## src/rtl/random_walk_pkg.sv

```systemverilog
// Shared types and helpers for the random-walk sprite mover.
// Optional feature macro: RANDOM_WALK_DIAGONAL_EN widens the heading to 3 bits
// and adds four diagonal headings (UR, UL, DR, DL).
package random_walk_pkg;

`ifdef RANDOM_WALK_DIAGONAL_EN
    localparam int unsigned HEAD_W = 3;
`else
    localparam int unsigned HEAD_W = 2;
`endif

    typedef enum logic [HEAD_W-1:0] {
        H_UP    = HEAD_W'(0),
        H_DOWN  = HEAD_W'(1),
        H_RIGHT = HEAD_W'(2),
        H_LEFT  = HEAD_W'(3)
`ifdef RANDOM_WALK_DIAGONAL_EN
        ,
        H_UR    = HEAD_W'(4),
        H_UL    = HEAD_W'(5),
        H_DR    = HEAD_W'(6),
        H_DL    = HEAD_W'(7)
`endif
    } heading_t;

    // Walker FSM encoding
    typedef logic [1:0] state_t;
    localparam state_t ST_IDLE   = 2'd0;
    localparam state_t ST_WALK   = 2'd1;
    localparam state_t ST_FROZEN = 2'd2;

    // Per-axis step direction: -1, 0 or +1
    typedef logic signed [1:0] dir_t;

    // Horizontal component of a heading
    function automatic dir_t dir_x(input heading_t h);
        case (h)
            H_RIGHT: dir_x = 2'sb01;
            H_LEFT:  dir_x = 2'sb11;
`ifdef RANDOM_WALK_DIAGONAL_EN
            H_UR, H_DR: dir_x = 2'sb01;
            H_UL, H_DL: dir_x = 2'sb11;
`endif
            default: dir_x = 2'sb00;
        endcase
    endfunction

    // Vertical component of a heading (screen Y grows downward)
    function automatic dir_t dir_y(input heading_t h);
        case (h)
            H_UP:   dir_y = 2'sb11;
            H_DOWN: dir_y = 2'sb01;
`ifdef RANDOM_WALK_DIAGONAL_EN
            H_UR, H_UL: dir_y = 2'sb11;
            H_DR, H_DL: dir_y = 2'sb01;
`endif
            default: dir_y = 2'sb00;
        endcase
    endfunction

    // Mirror each heading component whose axis hit a wall
    function automatic heading_t reflect(input heading_t h, input logic hit_x, input logic hit_y);
        reflect = h;
        case (h)
            H_UP:    if (hit_y) reflect = H_DOWN;
            H_DOWN:  if (hit_y) reflect = H_UP;
            H_RIGHT: if (hit_x) reflect = H_LEFT;
            H_LEFT:  if (hit_x) reflect = H_RIGHT;
`ifdef RANDOM_WALK_DIAGONAL_EN
            H_UR: if (hit_x && hit_y) reflect = H_DL; else if (hit_x) reflect = H_UL; else if (hit_y) reflect = H_DR;
            H_UL: if (hit_x && hit_y) reflect = H_DR; else if (hit_x) reflect = H_UR; else if (hit_y) reflect = H_DL;
            H_DR: if (hit_x && hit_y) reflect = H_UL; else if (hit_x) reflect = H_DL; else if (hit_y) reflect = H_UR;
            H_DL: if (hit_x && hit_y) reflect = H_UR; else if (hit_x) reflect = H_DR; else if (hit_y) reflect = H_UL;
`endif
            default: reflect = h;
        endcase
    endfunction

endpackage

```

## src/rtl/axis_step_clamp.sv

```systemverilog
// One-axis step with wall clamp.
// Ports: pos (current coordinate), dir (-1/0/+1), min_pos/max_pos (inclusive
// bounds), next_pos (stepped and clamped coordinate), hit (clamp occurred).
module axis_step_clamp
    import random_walk_pkg::*;
#(
    parameter int unsigned COORD_W = 11,
    parameter int unsigned SPEED   = 3
) (
    input  logic [COORD_W-1:0] pos,
    input  dir_t               dir,
    input  logic [COORD_W-1:0] min_pos,
    input  logic [COORD_W-1:0] max_pos,
    output logic [COORD_W-1:0] next_pos,
    output logic               hit
);
    localparam int unsigned EXT_W = COORD_W + 1;

    logic signed [EXT_W-1:0] pos_s, min_s, max_s, step_s, next_s;

    // Signed one-bit-wider arithmetic so a step below zero is still detectable
    always_comb begin
        pos_s  = signed'({1'b0, pos});
        min_s  = signed'({1'b0, min_pos});
        max_s  = signed'({1'b0, max_pos});
        step_s = EXT_W'(SPEED);
        case (dir)
            2'sb01:  next_s = pos_s + step_s;
            2'sb11:  next_s = pos_s - step_s;
            default: next_s = pos_s;
        endcase
        next_pos = COORD_W'(next_s);
        hit      = 1'b0;
        if (next_s < min_s) begin
            next_pos = min_pos;
            hit      = 1'b1;
        end else if (next_s > max_s) begin
            next_pos = max_pos;
            hit      = 1'b1;
        end
    end

endmodule

```

## src/rtl/random_walk_mover.sv

```systemverilog
// Random-walk mover for NPC sprites: steps the object's top-left corner once
// per timer_done tick, holding a random heading for HOLD_STEPS ticks, clamping
// and reflecting at the arena walls, with freeze and respawn.
// Optional feature macro: RANDOM_WALK_DIAGONAL_EN (3-bit heading with diagonals).
// Ports: CLK, RESET (sync, active-high), timer_done (step strobe), enable,
// freeze, respawn, random[3:0] (LFSR sample); ObjectStartX/ObjectStartY
// (position), heading, moving (position changed on last tick), wall_hit
// (last tick clamped).
module random_walk_mover
    import random_walk_pkg::*;
#(
    parameter int unsigned COORD_W     = 11,
    parameter int unsigned X_INIT      = 200,
    parameter int unsigned Y_INIT      = 250,
    parameter int unsigned SPEED       = 3,
    parameter int unsigned HOLD_STEPS  = 5,
    parameter int unsigned OBJ_W       = 26,
    parameter int unsigned OBJ_H       = 26,
    parameter int unsigned LIMIT_LEFT  = 45,
    parameter int unsigned LIMIT_RIGHT = 635,
    parameter int unsigned LIMIT_UP    = 85,
    parameter int unsigned LIMIT_DOWN  = 400
) (
    input  logic               CLK,
    input  logic               RESET,
    input  logic               timer_done,
    input  logic               enable,
    input  logic               freeze,
    input  logic               respawn,
    input  logic [3:0]         random,
    output logic [COORD_W-1:0] ObjectStartX,
    output logic [COORD_W-1:0] ObjectStartY,
    output logic [HEAD_W-1:0]  heading,
    output logic               moving,
    output logic               wall_hit
);
    localparam int unsigned XMAX   = LIMIT_RIGHT - OBJ_W;
    localparam int unsigned YMAX   = LIMIT_DOWN - OBJ_H;
    localparam int unsigned HOLD_W = (HOLD_STEPS > 1) ? $clog2(HOLD_STEPS) : 1;

    localparam logic [COORD_W-1:0] X_LO = COORD_W'(LIMIT_LEFT);
    localparam logic [COORD_W-1:0] X_HI = COORD_W'(XMAX);
    localparam logic [COORD_W-1:0] Y_LO = COORD_W'(LIMIT_UP);
    localparam logic [COORD_W-1:0] Y_HI = COORD_W'(YMAX);

    // Arena must leave room for at least one full step on each axis
    if (!(XMAX > LIMIT_LEFT + SPEED) || !(YMAX > LIMIT_UP + SPEED) || (HOLD_STEPS < 1)) begin : g_bad_params
        $error("random_walk_mover: arena too small for SPEED or HOLD_STEPS < 1");
    end

    state_t               state_q, state_d;
    logic [COORD_W-1:0]   x_q, x_d, y_q, y_d;
    heading_t             head_q, head_d, tick_head;
    logic [HOLD_W-1:0]    hold_q, hold_d;
    logic                 moving_q, moving_d, hit_q, hit_d;
    logic [COORD_W-1:0]   x_next, y_next;
    logic                 hit_x, hit_y;
    dir_t                 step_dx, step_dy;

    logic unused_random_hi;
    assign unused_random_hi = ^random[3:HEAD_W];

    // Heading used by a tick: a fresh pick when the hold has run out
    always_comb begin
        tick_head = head_q;
        if (hold_q == '0) tick_head = heading_t'(random[HEAD_W-1:0]);
        step_dx = dir_x(tick_head);
        step_dy = dir_y(tick_head);
    end

    axis_step_clamp #(.COORD_W(COORD_W), .SPEED(SPEED)) u_axis_x (
        .pos(x_q), .dir(step_dx), .min_pos(X_LO), .max_pos(X_HI), .next_pos(x_next), .hit(hit_x)
    );

    axis_step_clamp #(.COORD_W(COORD_W), .SPEED(SPEED)) u_axis_y (
        .pos(y_q), .dir(step_dy), .min_pos(Y_LO), .max_pos(Y_HI), .next_pos(y_next), .hit(hit_y)
    );

    // State register and datapath registers
    always_ff @(posedge CLK) begin
        if (RESET) begin
            state_q  <= ST_IDLE;
            x_q      <= COORD_W'(X_INIT);
            y_q      <= COORD_W'(Y_INIT);
            head_q   <= H_RIGHT;
            hold_q   <= '0;
            moving_q <= 1'b0;
            hit_q    <= 1'b0;
        end else begin
            state_q  <= state_d;
            x_q      <= x_d;
            y_q      <= y_d;
            head_q   <= head_d;
            hold_q   <= hold_d;
            moving_q <= moving_d;
            hit_q    <= hit_d;
        end
    end

    // Next-state and datapath update; respawn > freeze > tick
    always_comb begin
        state_d  = state_q;
        x_d      = x_q;
        y_d      = y_q;
        head_d   = head_q;
        hold_d   = hold_q;
        moving_d = 1'b0;
        hit_d    = 1'b0;
        if (respawn) begin
            x_d     = COORD_W'(X_INIT);
            y_d     = COORD_W'(Y_INIT);
            head_d  = H_RIGHT;
            hold_d  = '0;
            state_d = enable ? ST_WALK : ST_IDLE;
        end else begin
            case (state_q)
                ST_IDLE: begin
                    if (enable) state_d = ST_WALK;
                end
                ST_WALK: begin
                    if (freeze) begin
                        state_d = ST_FROZEN;
                    end else if (!enable) begin
                        state_d = ST_IDLE;
                    end else if (timer_done) begin
                        hold_d   = (hold_q == '0) ? HOLD_W'(HOLD_STEPS - 1) : hold_q - HOLD_W'(1);
                        x_d      = x_next;
                        y_d      = y_next;
                        head_d   = reflect(tick_head, hit_x, hit_y);
                        moving_d = (x_next != x_q) || (y_next != y_q);
                        hit_d    = hit_x | hit_y;
                    end
                end
                ST_FROZEN: begin
                    if (!freeze) state_d = ST_WALK;
                end
                default: state_d = ST_IDLE;
            endcase
        end
    end

    assign ObjectStartX = x_q;
    assign ObjectStartY = y_q;
    assign heading      = head_q;
    assign moving       = moving_q;
    assign wall_hit     = hit_q;

endmodule

```

## config.mk

```make
export PLATFORM = ihp-sg13g2
export DESIGN_NAME = random_walk_mover
export DESIGN_NICKNAME = d
export VERILOG_FILES = /design/src/rtl/random_walk_pkg.sv /design/src/rtl/axis_step_clamp.sv /design/src/rtl/random_walk_mover.sv
export SDC_FILE = /design/constraint.sdc
export NUM_CORES = 1
export LEC_CHECK = 0
export CORE_MARGIN = 22
export CORE_UTILIZATION = 63
export CTS_CLUSTER_SIZE = 4
export DETAILED_ROUTE_END_ITERATION = 12
export DONT_BUFFER_PORTS = 1
export PLACE_DENSITY = 0.78
export SLEW_MARGIN = 25
export SYNTH_ARGS = -nofsm -noshare
export SYNTH_HDL_FRONTEND = slang
export SYNTH_SLANG_ARGS = --single-unit
```

## constraint.sdc

```tcl
create_clock -name CLK -period 6.6 [get_ports CLK]
set_input_delay 0.99 -clock CLK [delete_from_list [all_inputs] [get_ports CLK]]
set_output_delay 0.99 -clock CLK [all_outputs]
set_load 0.1 [all_outputs]
```

* Word-level counts from Yosys, hierarchy flattened
Cells that the tools add are included.
** Operators by class
- Add/subtract/negate cells :: 5
- Reductions and logical operators :: 8
- Muxes and demuxes :: 26
- Bitwise gates (word level) :: 5
- $lt $le $gt $ge :: 4
- Equal/unequal tests :: 14
** Operator list (number)
- $pmux 12 s2 :: 2
- $mux 11 :: 4
- $add 11x2->12 const B :: 2
- $sub 11x2->12 const B :: 2
- $ne 11x11->1 :: 2
- $mux 2 :: 10
- $gt 12x10->1 const B :: 1
- $gt 12x11->1 const B :: 1
- $lt 12x7->1 const B :: 1
- $lt 12x8->1 const B :: 1
- $eq 2x2->1 const B :: 5
- $eq 2x1->1 const B :: 4
- $pmux 2 s2 :: 2
- $pmux 2 s4 :: 1
- $ne 3x3->1 const B :: 2
- $pmux 2 s3 :: 1
- $reduce_or 6->1 :: 1
- $mux 1 :: 5
- $logic_not 2->1 :: 2
- $ne 4x4->1 const B :: 1
- $not 1->1 :: 4
- $reduce_and 4->1 :: 1
- $logic_not 3->1 :: 1
- $mux 3 :: 1
- 5 further kinds :: 5
** Word-level totals
- Flip-flop bits (word level) :: 31

* Logic depth before layout (Yosys ltp)
Gate-level depths: netlist (run 1).
- Word-level depth :: 11
- Gate-level depth with buffers :: 17
- Gate-level depth less buffers :: 11

* Modules after synthesis
From an unflattened synthesis (run 1), not the netlist that was laid out.
** Unflattened totals
- Cell total of the unflattened synthesis :: 766
- Area total of the unflattened synthesis :: 8964.5 µm²
** By module, submodules not included
- axis_step_clamp at u_axis_x :: times used 1, cells each 298, area each 3156.9 µm², sequential area each 0.0 µm²
- random_walk_mover :: times used 1, cells each 183, area each 2979.2 µm², sequential area each 1518.7 µm²
- axis_step_clamp at u_axis_y :: times used 1, cells each 285, area each 2828.4 µm², sequential area each 0.0 µm²

* Worst setup path after synthesis (run 1)
Ideal clock, no wire load.
- Path type :: input to register
- From :: input port random[0]
- To :: register moving_q, in the netlist moving
- Buffers on the path :: 3
- Slack :: 3.917 ns
- Arrival time :: 2.559 ns
- Setup time :: 0.124 ns
- Required time :: 6.476 ns
- Stages on the path :: 13
- Cells stage by stage :: buf_1 -> mux2_1 -> buf_2 -> buf_2 -> nor3_1 -> a221oi_1 -> nand2b_2 -> and4_1 -> a21o_1 -> mux2_1 -> a21o_1 -> nor4_2 -> a21oi_1
** Between the ends
- Word-level cells in the longest chain between the ends :: 10
** Ends and longest elaborated chain
- from (decl) :: RTL line random_walk_mover.sv:30 : input logic [3:0] random,
- $mux 2 (*) :: RTL line random_walk_mover.sv:66 : if (hold_q == '0) tick_head = heading_t'(random[HEAD_W-1:0]);
- $eq 2x2->1 (tied with other cells) :: RTL line random_walk_pkg.sv:37 : case (h)
- $pmux 2 s2 (on tied branches) :: RTL line random_walk_pkg.sv:37, random_walk_pkg.sv:50
- $eq 2x2->1 / $eq 2x1->1 (equally long branches) :: RTL line axis_step_clamp.sv:27 : case (dir)
- $pmux 12 s2 :: RTL line axis_step_clamp.sv:27
- $gt 12x11->1 / $gt 12x10->1 (equally long branches) :: RTL line axis_step_clamp.sv:37 : end else if (next_s > max_s) begin
- $mux 11 :: RTL line axis_step_clamp.sv:37
- $mux 11 :: RTL line axis_step_clamp.sv:34 : if (next_s < min_s) begin
- $ne 11x11->1 :: RTL line random_walk_mover.sv:130 : moving_d = (x_next != x_q) || (y_next != y_q);
- $logic_or 1x1->1 (*) :: RTL line random_walk_mover.sv:130
- to (signal assigned) :: RTL line random_walk_mover.sv:95 : moving_q <= moving_d;
- to (decl) :: RTL line random_walk_mover.sv:55 : logic moving_q, moving_d, hit_q, hit_d;
Mark *: on every way between the ends. The rest lies on a longest branch, timed or not.
A chain may end at the register's enable or synchronous reset.

* Worst setup path in the final report (run 1)
- From :: input port random[1]
- To :: register x_q[8], in the netlist ObjectStartX[8]
** Between the ends
- Word-level cells in the longest chain between the ends :: 8
** Ends and longest elaborated chain
- $mux 2 (*) :: RTL line random_walk_mover.sv:66
- $eq 2x2->1 :: RTL line random_walk_pkg.sv:37
- $pmux 2 s2 (*) :: RTL line random_walk_pkg.sv:37
- $eq 2x2->1 / $eq 2x1->1 (equally long branches) :: RTL line axis_step_clamp.sv:27
- $pmux 12 s2 (*) :: RTL line axis_step_clamp.sv:27
- $gt 12x11->1 :: RTL line axis_step_clamp.sv:37
- $mux 11 :: RTL line axis_step_clamp.sv:37
- $mux 11 (*) :: RTL line axis_step_clamp.sv:34
- to (signal assigned) :: RTL line random_walk_mover.sv:83 : x_q <= COORD_W'(X_INIT);
- to (decl) :: RTL line random_walk_mover.sv:52 : logic [COORD_W-1:0] x_q, x_d, y_q, y_d;
Marks and branches as above.

==> metrics.md, run 1 <==
| Metric | Value |
|---|---|
| All-layer global routing usage | `0.09299` |
| R2r endpoint | `ObjectStartX[8]$_SDFFE_PP0P_` |
| Metal3 usage | `0.1291` |
| Type of the most critical hold path | `register to register` |
| Power Density | `53.39 nW/um2` |
| Largest family of logic cells by synthesized area | `simple AND/OR/NAND/NOR gates` |
| Cell taking the most area after synthesis | `dfrbpq_1` |
| Via count | `3,655` |
| Rows | `25` |
| Worst Path Arrival | `3080 ps` |
| Critical path origin | `random[1]` |
| Mapped Cells | `498` |
| Area share of the largest cell type after synthesis | `0.2256` |
| Max-Cap Viols | `0` |
| Max-fanout violation count | `0` |
| I/O Pins | `36` |
| WL final | `13.69 mm` |
| Clock Latency Late Sink | `200 ps` |
| Final antenna-violating net count | `0` |
| Post-cts resize count | `0` |
| Max IR drop VDD | `0.3607 mV` |
| Most used DFF post-synth | `dfrbpq_1` |
| Clock Pin Slew Worst Setup and Hold Paths | `50 ps` |
| Core Util, Final | `0.6608` |
| DRC | `0` |
| Largest net degree at the start of global routing | `9` |
| Grt Metal2 use | `0.2480` |
| Metal4 Track Usage GR | `0.01125` |
| Post-Syn Area | `6082 um2` |
| Setup TNS | `0 ps` |
| Post-synthesis sequential area ratio | `0.2256` |
| Hold path depth | `2` |
| Reg2reg start | `heading[1]$_SDFFE_PP1P_` |
| Cells along the critical path | `nor2b_1, a22oi_1, buf_1, buf_1, a221oi_1, nor3_2, xnor2_1, a21oi_2, a21oi_2, nand2_2, nor2_2, nand3_1, a21oi_1` |
| Worst r2r path cells | `13` |
| Xor/xnor share of the synthesized area | `0.02387` |
| Crit. End Element | `register` |
| Pins Over Slew Limit | `0` |
| Share of post-route cells with drive strength above 1 | `0.04078` |
| GPL Wtd Cong | `0.4873` |
| Chip Width | `142.3 um` |
| R2R setup slack | `3790 ps` |
| Drt first pass iters | `5` |
| Final layout net count | `527` |
| Detailed placer's ending HPWL | `11.04 mm` |
| Grt total ovfl | `0` |
| Compound-Gate Fraction of Synth Area | `0.2067` |
| Largest stage delay on the critical path | `220 ps` |
| Hold_buf cts | `0` |
| Clock period minus worst slack | `3009 ps` |
| Total Power | `0.3264 mW` |
| I/O Buffers | `0` |
| Yosys Warn Count | `1` |
| CP Max Fanout | `8` |
| Critical Path Sink | `ObjectStartX[8]$_SDFFE_PP0P_` |
| Die height | `142.3 um` |
| Synthesis-stage register bit count | `28` |
| Initial Util | `0.6573` |
| CTS tree | `built` |
| Part of the cycle the worst path needs | `0.4559` |
| Final Hold Viols | `0` |
| Setup Buffers After CTS | `0` |
| Area growth from synthesis to layout | `0.5370%` |
| GRT Max-Usage Layer | `Metal2` |
| Worst setup path category | `primary input to register` |
| Final setup fails | `0` |
| Final clock skew | `9.561 ps` |
| # Taps | `0` |
| Slew @ Worst Pin | `590.0 ps` |
| CTS buffer count | `5` |
| Die outline area | `20,240 um2` |
| Clock Tree Root | `buf_4` |
| RSZ-0062 raised after global routing | `no` |
| Diodes inserted | `0` |
| Mux contribution to synthesized area | `0.07190` |
| Distinct cells, synth | `40` |
| Cell at the slowest stage of the critical path | `nor2_2` |
| Drt first-iter violations | `252` |
| Sink Count | `28` |
| Status | `finished, final reports clean` |
| Filler Cell Count | `506` |
| Syn Area/Cell | `12.21 um2` |
| Critical Path Source Type | `primary input` |
| Initial antenna violation count | `0` |
| Synth top area cells | `dfrbpq_1 23%, mux2_1 6.9%, nor2_1 6.2%` |
| Vias in the first global route | `3,373` |
| Simple-gate portion of the synthesized area | `0.3625` |
| CTS H-tree lvls | `2` |
| Post-Place Cells | `510` |
| CORE AREA | `9253 um2` |
| FMAX | `332.4 MHz` |
| Data required time of the worst path | `6670 ps` |
| Lkg Pwr | `216.2 nW` |
| Fin cells | `515` |
| Routed vias/inst | `7.097` |
| First-pass GRT wire length | `21.68 mm` |
| Worst slew margin | `0.7647` |
| Maximum clock path buffer count | `2` |
| Routed wire per std cell | `26.59 um` |
-- worst min path at each step --
stage                                 start  slack, ps                            to
6_report       ObjectStartX[8]$_SDFFE_PP0P_        300  ObjectStartX[8]$_SDFFE_PP0P_
5_1_grt        ObjectStartX[8]$_SDFFE_PP0P_        330  ObjectStartX[8]$_SDFFE_PP0P_
4_1_cts        ObjectStartX[8]$_SDFFE_PP0P_        300  ObjectStartX[8]$_SDFFE_PP0P_
3_5_place_dp   ObjectStartX[8]$_SDFFE_PP0P_        290  ObjectStartX[8]$_SDFFE_PP0P_
3_3_place_gp   ObjectStartX[8]$_SDFFE_PP0P_        280  ObjectStartX[8]$_SDFFE_PP0P_
2_1_floorplan        hold_q[1]$_SDFFE_PP0P_        310        hold_q[1]$_SDFFE_PP0P_
-- Yosys cell counts, types with 3 or more instances --
master,instances
a22oi_1,14
nor2_2,3
nor2_1,52
a221oi_1,19
and4_1,5
o21ai_1,36
a21oi_1,34
buf_4,5
nand4_1,10
and2_1,10
xor2_1,3
and3_1,7
or3_1,4
buf_2,11
nor2b_1,10
nand2b_1,8
dfrbpq_1,28
inv_1,23
buf_1,35
nor4_1,12
mux2_1,23
xnor2_1,7
nand2_1,42
or4_1,4
or2_1,14
nand3_1,20
a21o_1,13
nor3_1,26
nor4_2,4
-- area by class of cell --
class	instances	area, um2	area share
repair buffers	37	268.5	0.04392
tie cells	31	225.0	0.03680
multi-input cells	390	4044	0.6614
flip-flops and latches	28	1372	0.2243
clock buffers	5	72.58	0.01187
inverters	24	132.5	0.02166
-- sequential cells by signal, indices dropped and copies added (netlist names) --
name	flops
ObjectStartX	10
ObjectStartY	9
heading	2
hold_q	3
moving	1
state_q	2
wall_hit	1
-- per-stage QoR --
step / hold WS [ps] / setup WS (ps) / instance area (um2)
finish: 299.0 / 3591 / 6115
CTS: 304.6 / 3640 / 6115
global placement: 280.8 / 3465 / 6042
detailed placement: 288.9 / 3429 / 6042
floorplan: 313.5 / 3917 / 6292
global route: 328.0 / 3451 / 6115
-- worst max-delay path, delay by kind of cell --
kind                      cells  cell delay (ps)
and+or+nand+nor               5              820
AOI/OAI and AO/OA             5              740
buffers and inverters         2              370
xor gates and xnor gates      1              180
-- metal layers --
layer	wire length (um)	part of all wire
Metal3	5401	0.39
Metal5	18	0.0013
Metal2	7127	0.52
Metal4	1146	0.084
-- kinds of logic (layout without fill, tap and decap cells) --
kind of cell           Yosys count  count (layout)
AO/OA/AOI/OAI                  118             118
XOR/XNOR                        10              10
buffers and inverters           78              66
flip-flops                      28              28
multiplexers                    24              24
other                            2              31
AND/OR/NAND/NOR                238             238
-- layout by cell type, fill, tap and decap left out --
cell type and count:
and3_1 7, and2_1 10, xor2_1 3, and4_1 5
nor2_2 3, or2_1 14, nand2b_2 1, mux2_1 23
nor2_1 52, buf_1 37, buf_4 5, nand2_2 2
nor4_1 12, o21ai_1 36, nor3_2 2, tiehi 28
a221oi_1 19, or3_1 4, dfrbpq_1 28, xnor2_1 7
nand4_1 10, mux2_2 1, nor3_1 26, nand3_1 20
a22oi_1 14, nand3b_1 2, inv_2 1, nand2_1 42
nand2b_1 8, a21oi_2 2, tielo 3, nor2b_1 10
or4_1 4, inv_1 23, nor4_2 4, a21oi_1 34
a21o_1 13
-- where the power goes --
group | internal (mW) | switching, mW | total, mW
logic | 0.0119 | 0.0248 | 0.0368
registers | 0.221 | 0.00211 | 0.223
clock network | 0.0282 | 0.0382 | 0.0666
Note: power is estimated with default switching activity, not from simulation.
==> run 2: changes to the inputs <==
==> constraint.sdc (replaced) <==
create_clock -name CLK -period 3.02 [get_ports CLK]
set_input_delay 0.453 -clock CLK [delete_from_list [all_inputs] [get_ports CLK]]
set_output_delay 0.453 -clock CLK [all_outputs]
set_load 0.1 [all_outputs]
==> metrics.md, run 2 (synthesized netlist as in run 1, its figures left out) <==
| Metric | Value |
|---|---|
| Final Hold Viols | `0 (unchanged)` |
| Data required time of the worst path | `3090 ps (-3580 ps)` |
| Max IR drop VDD | `0.9181 mV (+150%)` |
| CP Max Fanout | `8 (unchanged)` |
| Critical Path Source Type | `register` |
| Initial Util | `0.6573 (unchanged)` |
| Share of post-route cells with drive strength above 1 | `0.04167 (+0.0008900)` |
| Rows | `25 (unchanged)` |
| CTS buffer count | `5 (unchanged)` |
| Setup TNS | `0 ps (unchanged)` |
| Max-Cap Viols | `0 (unchanged)` |
| Drt first pass iters | `4 (-1)` |
| I/O Pins | `36 (unchanged)` |
| Maximum clock path buffer count | `2 (unchanged)` |
| Status | `finished, final reports clean` |
| Largest net degree at the start of global routing | `9 (unchanged)` |
| Detailed placer's ending HPWL | `11.47 mm (+4.0%)` |
| Grt total ovfl | `0 (unchanged)` |
| Type of the most critical hold path | `primary input to register` |
| Vias in the first global route | `3,426 (+1.6%)` |
| Post-cts resize count | `0 (unchanged)` |
| FMAX | `367.0 MHz` |
| Diodes inserted | `0 (unchanged)` |
| CTS H-tree lvls | `2 (unchanged)` |
| CTS tree | `built` |
| Final clock skew | `6.851 ps (-2.710 ps)` |
| Drt first-iter violations | `339 (+35%)` |
| Final antenna-violating net count | `0 (unchanged)` |
| Routed vias/inst | `7.227 (+1.8%)` |
| All-layer global routing usage | `0.09436 (+0.001368)` |
| Pins Over Slew Limit | `0 (unchanged)` |
| Worst setup path category | `register to register` |
| Setup Buffers After CTS | `0 (unchanged)` |
| Final setup fails | `0 (unchanged)` |
| I/O Buffers | `0 (unchanged)` |
| Worst Path Arrival | `2800 ps (-280 ps)` |
| DRC | `0 (unchanged)` |
| Clock Latency Late Sink | `200 ps (about the same)` |
| Worst slew margin | `0.7766 (+0.01189)` |
| Commonest non-fill, non-tap cells in the layout | `52 x nor2_1, 49 x buf_1, 42 x nand2_1, 36 x o21ai_1, 34 x a21oi_1` |
| First-pass GRT wire length | `21.85 mm (+0.80%)` |
| Routed wire per std cell | `26.57 um (about the same)` |
| Hold_buf cts | `0 (unchanged)` |
| # Taps | `0 (unchanged)` |
| Part of the cycle the worst path needs | `0.9023` |
| Area growth from synthesis to layout | `2.118%` |
| Commonest non-fill, non-tap cell in the layout | `nor2_1` |
| Crit. End Element | `register` |
| Clock Pin Slew Worst Setup and Hold Paths | `50 ps (about the same)` |
| Final layout net count | `540 (+2.5%)` |
| Die height | `142.3 um (unchanged)` |
| WL final | `14.03 mm (+2.5%)` |
| Sink Count | `28 (unchanged)` |
| Max-fanout violation count | `0 (unchanged)` |
| Final setup margin | `295.0 ps (-3296 ps)` |
| Die outline area | `20,240 um2 (unchanged)` |
| Chip Width | `142.3 um (unchanged)` |
| Via count | `3,816 (+4.4%)` |
| Largest register FFs | `10 (unchanged)` |
| RSZ-0062 raised after global routing | `no` |
| Clock period minus worst slack | `2725 ps` |
| Power Density | `114.7 nW/um2 (+110%)` |
| Slew @ Worst Pin | `560.2 ps (-29.81 ps)` |
| GPL Wtd Cong | `0.5174 (+6.2%)` |
| Lkg Pwr | `209.8 nW (-3.0%)` |
| Clock Tree Root | `buf_4` |
| CORE AREA | `9253 um2 (unchanged)` |
| Setup WS pre-CTS | `402.7 ps (-3026 ps)` |
| Filler Cell Count | `507 (+0.20%)` |
| Initial antenna violation count | `0 (unchanged)` |
[run 2: cell count changes in the layout (fill, tap and decap cells not counted)]
| cell | delta |
|---|---|
| buf_1 | +12 |
| buf_2 | +1 |
[run 2: cell type report]
cell class,instances,area (um2),share of cell area
Timing Repair Buffer,50,364.7,0.05872
Inverter,24,132.5,0.02133
Clock buffer,5,72.58,0.01169
Tie cell,31,225.0,0.03623
Sequential cell,28,1372,0.2209
Multi-Input combinational cell,390,4044,0.6512
[run 2: critical path, stage by stage (launching register included)]
cell and delay [ps]:
dfrbpq_1 260, or3_1 230, buf_1 200, a22oi_1 290
and4_1 200, a221oi_1 220, nand2b_2 110, a221oi_1 390
nor2_2 170, nand3_1 80, nand4_1 180, nor4_2 170
a21oi_1 100
[run 2: stage by stage]
stage | power (mW) | hold slack (ps) | cells | util | cell area (um2)
floorplan | 0.5633 | 313.5 | 527 | - | 6292
finish | 0.7124 | 301.1 | 528 | 0.6712 | 6211
detailed placement | 0.5732 | 319.5 | 523 | 0.6633 | 6138
global placement | 0.5718 | 311.2 | 523 | 0.6633 | 6138
CTS | 0.7154 | 291.9 | 528 | 0.6712 | 6211
global route | 0.7326 | 288.2 | 528 | 0.6712 | 6211
[run 2: power breakdown]
part	total, mW	internal [mW]	switching [mW]
clock network	0.143	0.0615	0.0816
logic	0.0838	0.0265	0.0573
registers	0.485	0.483	0.00231
[run 2: worst paths after layout]
path,from,to,slack [ps],cells after the start
min reg2reg,ObjectStartX[4]$_SDFFE_PP0P_,ObjectStartX[4]$_SDFFE_PP0P_,330,2
max,hold_q[0]$_SDFFE_PP0P_,moving$_SDFF_PP0_,290,12
max reg2reg,hold_q[0]$_SDFFE_PP0P_,moving$_SDFF_PP0_,290,12
min,RESET,state_q[0]$_SDFFE_PP0P_,300,1
[run 2: layer usage]
layer | part of all wire | routed length, um | GRT usage | up-vias
Metal3 | 0.39 | 5472 | 0.1252 | 259
Metal4 | 0.11 | 1505 | 0.01102 | 3
Metal2 | 0.50 | 7040 | 0.2600 | 1750
Metal5 | 0.00086 | 12 | 0 | -
Metal1 | - | - | - | 1804
